## config.mk

```make
export PLATFORM = ihp-sg13g2
export DESIGN_NAME = display_command_scheduler_flat
export DESIGN_NICKNAME = d
export VERILOG_FILES = /design/src/rtl/display_command_scheduler_if.sv /design/src/rtl/display_command_scheduler.sv /design/src/flat_wrapper.sv
export SDC_FILE = /design/constraint.sdc
export NUM_CORES = 1
export LEC_CHECK = 0
export ABC_AREA = 1
export BUFFER_PORTS_ARGS = -buffer_cell sg13g2_buf_2
export CORE_ASPECT_RATIO = 0.75
export CORE_MARGIN = 20
export CORE_UTILIZATION = 41
export CTS_CLUSTER_SIZE = 5
export DETAILED_ROUTE_END_ITERATION = 6
export PLACE_DENSITY = 0.62
export REMOVE_ABC_BUFFERS = 1
export SLEW_MARGIN = 20
export SYNTH_ARGS = -nofsm -noshare
export SYNTH_HDL_FRONTEND = slang
export SYNTH_SLANG_ARGS = --single-unit
```

## constraint.sdc

```tcl
create_clock -name clk -period 3.6 [get_ports clk]
set_input_delay 0.72 -clock clk [delete_from_list [all_inputs] [get_ports clk]]
set_output_delay 0.72 -clock clk [all_outputs]
set_load 0.02 [all_outputs]
```

## src/rtl/display_command_scheduler_if.sv

```systemverilog
// Handshake bundle between the byte/test sources and the scheduler.
// Carries the UART byte strobe and the test-pattern request/grant pair.
interface display_command_scheduler_if #(
  parameter int ID_W = 6
);
  logic            rx_valid;
  logic [7:0]      rx_data;
  logic            test_req;
  logic [ID_W-1:0] test_id;
  logic            test_gnt;

  modport master (
    output rx_valid,
    output rx_data,
    output test_req,
    output test_id,
    input  test_gnt
  );

  modport slave (
    input  rx_valid,
    input  rx_data,
    input  test_req,
    input  test_id,
    output test_gnt
  );
endinterface

```

## src/rtl/display_command_scheduler.sv

```systemverilog
// Parses header/ID/checksum frames and arbitrates the display with a test source.
// Ports: clk, nRESET, bus (rx/test handshake), id_out, id_valid, frame_err, busy.
module display_command_scheduler #(
  parameter int          ID_W           = 6,
  parameter logic [7:0]  HEADER         = 8'hA5,
  parameter int          HOLD_CYCLES    = 1000,
  parameter int          TIMEOUT_CYCLES = 50000
) (
  input  logic                          clk,
  input  logic                          nRESET,
  display_command_scheduler_if.slave    bus,
  output logic [ID_W-1:0]               id_out,
  output logic                          id_valid,
  output logic                          frame_err,
  output logic                          busy
);

  localparam int GW = $clog2(TIMEOUT_CYCLES);
  localparam int HW = $clog2(HOLD_CYCLES);

  localparam logic [GW-1:0] GAP_LAST  = GW'(TIMEOUT_CYCLES - 1);
  localparam logic [HW-1:0] HOLD_LAST = HW'(HOLD_CYCLES - 1);

  typedef enum logic [1:0] {
    P_IDLE,
    P_ID,
    P_CHK
  } p_state_t;

  typedef enum logic {
    D_IDLE,
    D_SHOW
  } d_state_t;

  p_state_t        p_state;
  d_state_t        d_state;
  logic [ID_W-1:0] cand_id;
  logic [GW-1:0]   gap;
  logic [HW-1:0]   hold;

  logic       is_hdr;
  logic       id_ok;
  logic [7:0] chk_byte;
  logic       frame_done;
  logic       timeout;
  logic       grant;
  logic       hold_done;

  assign is_hdr   = bus.rx_valid && (bus.rx_data == HEADER);
  assign id_ok    = (bus.rx_data >> ID_W) == 8'd0;
  assign chk_byte = HEADER ^ 8'(cand_id);

  assign frame_done = (p_state == P_CHK) && bus.rx_valid
                   && (bus.rx_data == chk_byte);

  assign timeout = !bus.rx_valid && (p_state != P_IDLE)
                && (gap == GAP_LAST);

  // A header in the same cycle blocks the grant so the frame owns the display.
  assign grant = bus.test_req && (d_state == D_IDLE)
              && (p_state == P_IDLE) && !is_hdr;

  // A completing frame restarts the hold instead of letting it expire.
  assign hold_done = (d_state == D_SHOW) && (hold == '0) && !frame_done;

  assign busy = (p_state != P_IDLE) || (d_state != D_IDLE);

  always_ff @(posedge clk or negedge nRESET) begin
    if (!nRESET) begin
      p_state   <= P_IDLE;
      cand_id   <= '0;
      gap       <= '0;
      frame_err <= 1'b0;
    end else begin
      frame_err <= 1'b0;
      if (bus.rx_valid) begin
        gap <= '0;
        unique case (p_state)
          P_IDLE: begin
            if (is_hdr) p_state <= P_ID;
          end
          P_ID: begin
            if (id_ok) begin
              cand_id <= bus.rx_data[ID_W-1:0];
              p_state <= P_CHK;
            end else begin
              frame_err <= 1'b1;
              p_state   <= is_hdr ? P_ID : P_IDLE;
            end
          end
          P_CHK: begin
            frame_err <= !frame_done;
            p_state   <= P_IDLE;
          end
          default: p_state <= P_IDLE;
        endcase
      end else if (timeout) begin
        frame_err <= 1'b1;
        p_state   <= P_IDLE;
        gap       <= '0;
      end else if (p_state != P_IDLE) begin
        gap <= gap + 1'b1;
      end
    end
  end

  always_ff @(posedge clk or negedge nRESET) begin
    if (!nRESET) begin
      d_state      <= D_IDLE;
      hold         <= '0;
      id_out       <= '0;
      id_valid     <= 1'b0;
      bus.test_gnt <= 1'b0;
    end else begin
      bus.test_gnt <= grant;
      unique case (1'b1)
        frame_done, grant: begin
          id_out   <= frame_done ? cand_id : bus.test_id;
          id_valid <= 1'b1;
          hold     <= HOLD_LAST;
          d_state  <= D_SHOW;
        end
        hold_done: begin
          id_out   <= '0;
          id_valid <= 1'b0;
          d_state  <= D_IDLE;
        end
        default: begin
          if (d_state == D_SHOW) hold <= hold - 1'b1;
        end
      endcase
    end
  end

endmodule

```

## src/flat_wrapper.sv

```systemverilog
// flat-port wrapper written by rule: the top's interface ports become plain ports
module display_command_scheduler_flat 
#(
  parameter int          ID_W           = 6,
  parameter logic [7:0]  HEADER         = 8'hA5,
  parameter int          HOLD_CYCLES    = 1000,
  parameter int          TIMEOUT_CYCLES = 50000
)
  (clk, nRESET, id_out, id_valid, frame_err, busy, bus_rx_valid, bus_rx_data, bus_test_req, bus_test_id, bus_test_gnt);
  display_command_scheduler_if #(.ID_W(ID_W)) bus_i ();
  input  logic clk;
  input  logic nRESET;
  output logic [ID_W-1:0] id_out;
  output logic id_valid;
  output logic frame_err;
  output logic busy;
  input wire logic [$bits(bus_i.rx_valid)-1:0] bus_rx_valid;
  input wire logic [$bits(bus_i.rx_data)-1:0] bus_rx_data;
  input wire logic [$bits(bus_i.test_req)-1:0] bus_test_req;
  input wire logic [$bits(bus_i.test_id)-1:0] bus_test_id;
  output wire logic [$bits(bus_i.test_gnt)-1:0] bus_test_gnt;
  assign bus_i.rx_valid = bus_rx_valid;
  assign bus_i.rx_data = bus_rx_data;
  assign bus_i.test_req = bus_test_req;
  assign bus_i.test_id = bus_test_id;
  assign bus_test_gnt = bus_i.test_gnt;
  display_command_scheduler #(.ID_W(ID_W), .HEADER(HEADER), .HOLD_CYCLES(HOLD_CYCLES), .TIMEOUT_CYCLES(TIMEOUT_CYCLES)) u_core (.clk(clk), .nRESET(nRESET), .bus(bus_i), .id_out(id_out), .id_valid(id_valid), .frame_err(frame_err), .busy(busy));
endmodule
```

**Word-level counts from Yosys, hierarchy flattened**

Cells that the tools add are included.

- Bits in registers: 43
- Input port bits: 18
- Logic and storage cells: 63

- $add $sub $neg: 2
- Equality and inequality tests: 6
- Mux-type cells: 18
- Bitwise operators: 3
- Reduce and logical (&&, ||, !) cells: 26

Operators by type and width:

| cell | number |
|---|---|
| $mux 16 | 3 |
| $pmux 10 s2 | 1 |
| $add 16x1->16 const B | 1 |
| $eq 16x16->1 const B | 1 |
| $pmux 6 s2 | 1 |
| $logic_and 1x1->1 | 10 |
| $logic_not 10->1 | 1 |
| $mux 10 | 1 |
| $sub 10x1->10 const B | 1 |
| $eq 8x8->1 | 1 |
| $eq 8x8->1 const B | 1 |
| $logic_not 8->1 | 1 |
| $mux 2 | 4 |
| $reduce_bool 2->1 | 4 |
| $mux 6 | 1 |
| $mux 1 | 4 |
| $not 3->4 | 1 |
| $pmux 1 s2 | 2 |
| $pmux 2 s2 | 1 |
| $reduce_and 2->1 | 2 |
| $logic_not 1->1 | 3 |
| $ne 3x2->1 const B | 1 |
| $reduce_and 3->1 | 1 |
| $reduce_bool 3->1 | 1 |
| 6 further kinds | 7 |

**Longest topological paths before layout**

Gate-level depths: netlist of the first run.

- Depth after elaboration: 7
- Depth in mapped cells: 12
- Gate-level depth less buffers: 11

**Worst setup path after synthesis of the first run**

Ideal clock, no wire load.

- Path type: input to register
- Start: input bus_rx_data[3]
- End: register u_core.id_out[4]
- Library setup time: 0.118 ns
- Arrival: 1.504 ns
- Data required time: 3.482 ns
- Setup slack: 1.978 ns
- Cell stages on the path: 10
- Cells stage by stage: inv_1 > nand2_1 > nor2_1 > and3_1 > nor2_1 > nor2_2 > inv_1 > a21oi_1 > nand2_1 > nand2b_1

- Word-level cells in the longest chain between the ends: 6

RTL lines:

| what | RTL line | RTL |
|---|---|---|
| start, declared | flat_wrapper.sv:18 | `input wire logic [$bits(bus_i.rx_data)-1:0] bus_rx_data;` |
| $eq 8x8->1 (*) | display_command_scheduler.sv:49 | `assign is_hdr = bus.rx_valid && (bus.rx_data == HEADER);` |
| $logic_and 1x1->1 (*) | display_command_scheduler.sv:49 |  |
| $logic_not 1->1 (*) | display_command_scheduler.sv:61 | `&& (p_state == P_IDLE) && !is_hdr;` |
| $logic_and 1x1->1 (*) | display_command_scheduler.sv:61 |  |
| via u_core.grant | display_command_scheduler.sv:46 | `logic grant;` |
| $reduce_or 2->1 (*) | display_command_scheduler.sv:116 | `unique case (1'b1)` |
| $pmux 6 s2 / $reduce_bool 2->1 (equally long branches) | - |  |
| end signal, assigned | display_command_scheduler.sv:118 | `id_out <= frame_done ? cand_id : bus.test_id;` |
| end, declared | display_command_scheduler.sv:12 | `output logic [ID_W-1:0] id_out,` |

Mark *: on every way through the listed nets, which the timed path passes. The rest lies on a longest branch.
A chain may end at the register's enable or synchronous reset.

**Final worst setup path of the first run**

- Start: input bus_rx_data[1]
- End: register u_core.hold[3]

- Word-level cells in the longest chain between the ends: 7

RTL lines:

| what | RTL line | RTL |
|---|---|---|
| $eq 8x8->1 (*) | display_command_scheduler.sv:49 |  |
| $logic_and 1x1->1 (*) | display_command_scheduler.sv:49 |  |
| $logic_not 1->1 (*) | display_command_scheduler.sv:61 |  |
| $logic_and 1x1->1 (*) | display_command_scheduler.sv:61 |  |
| via u_core.grant | display_command_scheduler.sv:46 |  |
| $reduce_or 2->1 (*) | display_command_scheduler.sv:116 |  |
| $reduce_bool 2->1 (no source line) | - |  |
| $reduce_and 2->1 (no source line) | - |  |
| end signal, assigned | display_command_scheduler.sv:129 | `if (d_state == D_SHOW) hold <= hold - 1'b1;` |
| end, declared | display_command_scheduler.sv:39 | `logic [HW-1:0] hold;` |

Marked as above.

==> results of run 1 <==
## state kept, by name, summed over array words and instances (netlist names)
register / count
u_core.cand_id: 6
u_core.bus.test_gnt: 1
u_core.id_out: 6
u_core.gap: 16
u_core.id_valid: 1
u_core.hold: 10
u_core.frame_err: 1
u_core.p_state: 2
## metrics by stage
step | worst slack [ns] | util
floorplan | 1.738 | -
global placement | 1.538 | 0.4681
detailed placement | 1.501 | 0.4681
CTS | 1.744 | 0.4844
global route | 1.616 | 0.4844
finish | 1.750 | 0.4844
## cell families (layout without fill, tap and decap cells)
logic type | count (synthesis) | after routing | share of synthesized area
AND/OR/NAND/NOR | 178 | 178 | 0.3386
buffers and inverters | 46 | 96 | 0.06234
flip-flops | 43 | 43 | 0.4957
AO/OA/AOI/OAI | 32 | 32 | 0.06832
XOR/XNOR | 9 | 9 | 0.03074
multiplexers | 1 | 1 | 0.004270
## worst max-delay path, delay by kind of cell
family	cells	cell delay, ns
buf+inv	5	0.63
simple gates	7	0.60
## final cells by class
type                            instances  share of cell area
Clock inverter                          5            0.005769
Sequential cell                        43              0.4465
Multi-Input combinational cell        220              0.3981
Timing Repair Buffer                   41             0.07346
Clock buffer                            9             0.02769
Inverter                               41             0.04846
## routing by layer
metal   global-route usage  routed length, µm  up-vias
Metal1                   -                  -     1115
Metal2              0.1109               3381      905
Metal3              0.1007               3707       23
Metal4                   0                 75        2
Metal5                   0                 31        -
## where the power goes
group          switching, W  internal, W  total, W
Clock              0.000110    0.0000960  0.000206
Sequential        0.0000400     0.000734  0.000774
Combinational     0.0000828    0.0000688  0.000152
Total              0.000233     0.000899   0.00113
## final timing paths
check | startpoint | end | cells past startpoint
max in group asynchronous | nRESET | u_core.hold[4] | 4
setup reg to reg | u_core.hold[0] | u_core.hold[5] | 9
hold reg to reg | u_core.id_out[2] | u_core.id_out[2] | 2
setup / recovery | bus_rx_data[1] | u_core.hold[3] | 12
min in group asynchronous | nRESET | u_core.gap[6] | 1
hold / removal | u_core.id_out[2] | u_core.id_out[2] | 2
## synth_stat cells (2+ instances only)
cell type   n
xnor2_1     5
nand2_1    87
nor2b_1     4
buf_1       5
nor2_1     31
nand4_1     7
inv_1      40
dfrbpq_1   43
nor3_1     14
o21ai_1    16
nand3_1    19
a21oi_1    16
nor2_2      2
nand2_2     2
xor2_1      4
nor4_1      2
nand2b_1    5
==> summary.txt, run 1 <==
Place
  – Port bufs: 27
  – Placed inst area: 4560 µm²
  – Global placer's final weighted congestion: 0.5094
  – Post-DP HPWL: 5.748 mm
  – Dpl cells: 345

CTS
  – Deepest clock path buffer count: 2
  – CTS resizes: 0
  – Root Buffer: buf_4
  – Clock sink count: 43
  – CTS tree: built
  – Num CTS Buffers: 9
  – Worst-path clk slew: 0.05 ns
  – Hold buffers post-CTS: 0
  – Worst skew pair latency: 0.23 ns
  – Setup bufs post-CTS: 0
  – H-tree lvl count: 3

Finish
  – Multi-input gate area: 1878 µm²
  – Most frequent cells in the layout: 87 x nand2_1, 45 x inv_1, 43 x dfrbpq_1
  – ANT cells: 0
  – Share of cells above drive strength 1: 0.1170
  – Register Area: 2107 µm²
  – Most common cell after layout, fill and taps aside: nand2_1
  – Final net count: 374
  – Area Growth Syn to Fin: 11.02%
  – Finished Layout Cells: 359
  – Fillers: 620
  – Final instance area: 4717 µm²

Worst setup path
  – Worst Path Required: 3.71 ns
  – CP max stage cell: buf_1
  – Critical path type: in2reg
  – CP max stage delay: 0.18 ns
  – CP endpoint kind: flip-flop
  – CP Cell Sequence: buf_2 -> inv_1 -> nand2_1 -> nor2_1 -> and3_1 -> nor2_1 -> nor2_2 -> buf_1 -> buf_1 -> buf_1 -> nand4_1 -> nand2_1
  – Worst setup SP type: primary input
  – CP most frequent cell: buf_1
  – R2r setup slk: 2.05 ns
  – WP data arrival: 1.96 ns
  – Crit path max fanout: 8

Drt
  – Routed wire length: 7.196 mm
  – Via Count: 2045
  – DRT iter0 DRCs: 63
  – ANT nets after route: 0
  – First-pass DRT Iterations: 4
  – Drt drc: 0
  – Mean routed wirelength per cell: 20.04 µm
  – Vias per inst: 5.696

Yosys
  – Synth area leaders: dfrbpq_1 50%, nand2_1 15%, nor2_1 5.3%, inv_1 5.1%, nand3_1 4.1%
  – Synth unique cells: 24
  – Largest area contributor in the netlist: dfrbpq_1
  – Mean post-synth cell area: 13.75 µm²
  – Seq/Total Area, Yosys: 0.4957
  – Synthesis Warnings: 1
  – Main synth FF type: dfrbpq_1
  – Synth Cell Area: 4249 µm²
  – Flops & latches, synth: 43
  – Top cell type's share of synthesized area: 0.4957
  – Cells after synthesis: 309

Timing
  – Min Tclk post-route: 1.850 ns
  – Max-slew violations: 0
  – Max-slew headroom: 0.8823
  – Slew @ Worst Pin: 0.2952 ns
  – Worst hold slack: 0.2924 ns
  – Final hold violations: 0
  – Setup_tns: 0 ns
  – Final period utilization: 0.5140
  – Final setup vio count: 0
  – RSZ-0062 raised after global routing: no
  – Clock Skews: 0.007296 ns
  – Max-fanout violation count: 0
  – Max frequency: 540.5 MHz

Power and ir drop
  – Max rail drop VDD: 1883 µV
  – Final Power: 0.001132 W
  – Pwr Density: 239.9 nW/µm²
  – Pleak: 324.6 nW

Hold path
  – HP Class: reg2reg

Die
  – Well-Tap Cells: 0
  – FP Rows: 22
  – Die X: 157.6 µm
  – Core area: 9740 µm²
  – Die H: 128.2 µm
  – Top Ports: 28
  – Initial core utilization: 0.4363
  – Die ar.: 20190 µm²

Global route
  – Grt ovf: 0
  – First-pass GRT wire length: 11.89 mm
  – Gr usage total: 0.05276
  – Vias in the first global route: 2170
  – Largest net degree at the start of global routing: 9
  – Initial antenna violation count: 0

Status
  – Outcome: finished, final reports clean

Flow run
  – Max Cap Violations: 0
No activity file was read; power rests on OpenSTA's default activity.
==> run 2: changes to the inputs <==
ABC_AREA = 0   (was 1)
PLACE_DENSITY = 0.63   (was 0.62)
clock period = 1.8 ns   (was 3.6 ns; I/O delays follow)
==> run 2 against run 1 <==
Net effect: critical path depth shrank 9; die area fell by 2.6%; clock skew shrank 0.00092 ns; hold slack better by 0.013 ns; setup slack worse by 1.3 ns; largest power group unchanged; wire length fell by 3.0%; sequential cell count unchanged; register-to-register slack got worse by 1.6 ns; cell count is 18% lower; power increased by 96%; critical path type is now reg2out.
==> summary.txt, run 2 <==
Worst setup path
  – CP max stage cell: nor2_1
  – Worst Path Required: 1.44 ns
  – Worst setup SP type: flip-flop
  – WP data arrival: 0.99 ns
  – Crit path max fanout: 8
  – CP endpoint kind: primary output
  – CP Cell Sequence: nor2_1 -> nand2b_1 -> buf_2
  – CP max stage delay: 0.28 ns
  – Critical path type: reg2out

Yosys
  – Largest area contributor in the netlist: dfrbpq_1
  – Synth area leaders: dfrbpq_1 51%, nor2_1 4.4%, xor2_1 4.3%, o21ai_1 4.0%, nand2_1 3.5%
  – Synth unique cells: 31
  – Main synth FF type: dfrbpq_1
  – Most numerous cell in the Yosys netlist: dfrbpq_1
  – Top cell type's share of synthesized area: 0.5147
  – Synth Cell Area: 4093 µm²
  – Synthesis Warnings: 1
  – Cells after synthesis: 246
  – Seq/Total Area, Yosys: 0.5147
  – Mean post-synth cell area: 16.64 µm²
  – Top cells by count, synth: 43 x dfrbpq_1, 25 x nor2_1, 20 x nand2_1
  – Flops & latches, synth: 43

Die
  – Well-Tap Cells: 0
  – Initial core utilization: 0.4273
  – Die H: 126.5 µm
  – FP Rows: 22
  – Core area: 9580 µm²
  – Die ar.: 19660 µm²
  – Top Ports: 28
  – Die X: 155.4 µm

CTS
  – H-tree lvl count: 3
  – Setup bufs post-CTS: 0
  – CTS tree: built
  – Worst skew pair latency: 0.23 ns
  – Worst-path clk slew: 0.05 ns
  – Num CTS Buffers: 9
  – Clock sink count: 43
  – CTS resizes: 0
  – Hold buffers post-CTS: 0
  – Root Buffer: buf_4
  – Deepest clock path buffer count: 2

Power and ir drop
  – Pleak: 335.2 nW
  – Net Sw Frac: 0.2032
  – Sequential Power Share: 0.681
  – Int Pwr: 0.001769 W
  – Pwr Density: 488.3 nW/µm²
  – Final Power: 0.002220 W
  – Clk pwr share: 0.185
  – Comb pwr share: 0.135
  – Switch Pwr: 0.0004512 W
  – Max rail drop VDD: 3143 µV

Finish
  – Most common cell after layout, fill and taps aside: dfrbpq_1
  – ANT cells: 0
  – Final instance area: 4547 µm²
  – Register Area: 2107 µm²
  – Final net count: 310
  – Largest regs: u_core.gap: 16 flops, u_core.hold: 10 flops
  – Finished Layout Cells: 295
  – Area Growth Syn to Fin: 11.08%
  – Multi-input gate area: 1836 µm²
  – Largest Register: u_core.gap
  – Layout Utilization: 0.4746
  – Most frequent cells in the layout: 43 x dfrbpq_1, 29 x buf_2, 25 x nor2_1
  – Share of cells above drive strength 1: 0.1525
  – Fillers: 563
  – Largest register FFs: 16

Place
  – Placed inst area: 4389 µm²
  – Port bufs: 27
  – Global placer's final weighted congestion: 0.4890
  – Dpl cells: 281
  – Post-DP HPWL: 5.426 mm

Timing
  – Max frequency: 741.9 MHz
  – RSZ-0062 raised after global routing: no
  – Setup_tns: 0 ns
  – Slew @ Worst Pin: 0.4654 ns
  – Min Tclk post-route: 1.348 ns
  – Final hold violations: 0
  – Final setup vio count: 0
  – Max-slew headroom: 0.8144
  – Clock Skews: 0.006378 ns
  – Final period utilization: 0.7489
  – Max-slew violations: 0
  – Max-fanout violation count: 0

Drt
  – Vias per inst: 6.336
  – Via Count: 1869
  – Mean routed wirelength per cell: 23.65 µm
  – DRT iter0 DRCs: 93
  – ANT nets after route: 0
  – Drt drc: 0
  – First-pass DRT Iterations: 4
  – Routed wire length: 6.977 mm

Global route
  – Grt ovf: 0
  – Vias in the first global route: 1974
  – First-pass GRT wire length: 11.46 mm
  – Largest net degree at the start of global routing: 9
  – Gr usage total: 0.05135
  – Initial antenna violation count: 0

Flow run
  – Max Cap Violations: 0

Hold path
  – HP Class: in2reg

Status
  – Outcome: finished, final reports clean
==> run 2: cell count changes in the layout (fill, tap and decap cells not counted), moves of 3 or more <==
cell and delta:
nor4_1 +3, inv_1 -27, xor2_1 +8, a21o_1 +7, nor2_1 -6, a22oi_1 +8, nor3_1 -3, xnor2_1 +3
nand3_1 -9, or4_1 +5, nand3b_1 +3, or2_1 +6, nand2_1 -67
==> run 2: worst max-delay path, delay by kind of cell, from the launching register on <==
family	cells	cell delay, ns
buf+inv	1	0.12
flops	1	0.24
simple gates	2	0.40
==> run 2: logic make-up (layout without fill, tap and decap cells) <==
logic type,after synthesis,after routing,synth area share
xor gates and xnor gates,20,20,0.07093
and+or+nand+nor,113,113,0.2602
buffers and inverters,22,71,0.03679
DFF,43,43,0.5147
AOI/OAI and AO/OA,48,48,0.1174
==> run 2: cell type report <==
class / instances / area share
sequential: 43 / 0.4633
multi-input combinational: 181 / 0.4038
timing repair buffer: 43 / 0.08021
clock buffer: 9 / 0.02873
inverter: 14 / 0.01796
clock inverter: 5 / 0.005986
==> run 2: layer usage <==
metal / wire length, µm / track usage
Metal5: 0 / 0
Metal4: 91 / 0
Metal3: 3542 / 0.09481
Metal2: 3342 / 0.1123
==> run 2: power by group through the flow <==
stage / logic (W) / clock network, W / registers, W
after floorplan: 0.000166 / 0 / 0.00154
after global placement: 0.000298 / 0 / 0.00153
after detailed placement: 0.000300 / 0 / 0.00153
after CTS: 0.000301 / 0.000417 / 0.00151
after global routing: 0.000328 / 0.000453 / 0.00152
final: 0.000299 / 0.000410 / 0.00151
==> run 2: through the flow <==
step | hold WS [ns] | setup slack [ns]
finish | 0.3056 | 0.4521
global route | 0.3010 | 0.3577
CTS | 0.2988 | 0.4205
detailed placement | 0.2922 | 0.2325
global placement | 0.2978 | 0.2898
floorplan | 0.2975 | 0.5014
==> run 2: final timing paths <==
kind,from,endpoint,slack (ns),depth (start not counted)
max in group asynchronous,nRESET,u_core.gap[2],0.96,3
worst max-delay path,u_core.p_state[1],busy,0.45,3
min in group asynchronous,nRESET,u_core.cand_id[3],0.36,1
worst min-delay path,bus_rx_valid,u_core.gap[10],0.31,2
worst min register to register,u_core.id_out[0],u_core.id_out[0],0.31,2
worst max register to register,u_core.p_state[1],u_core.id_out[5],0.49,6
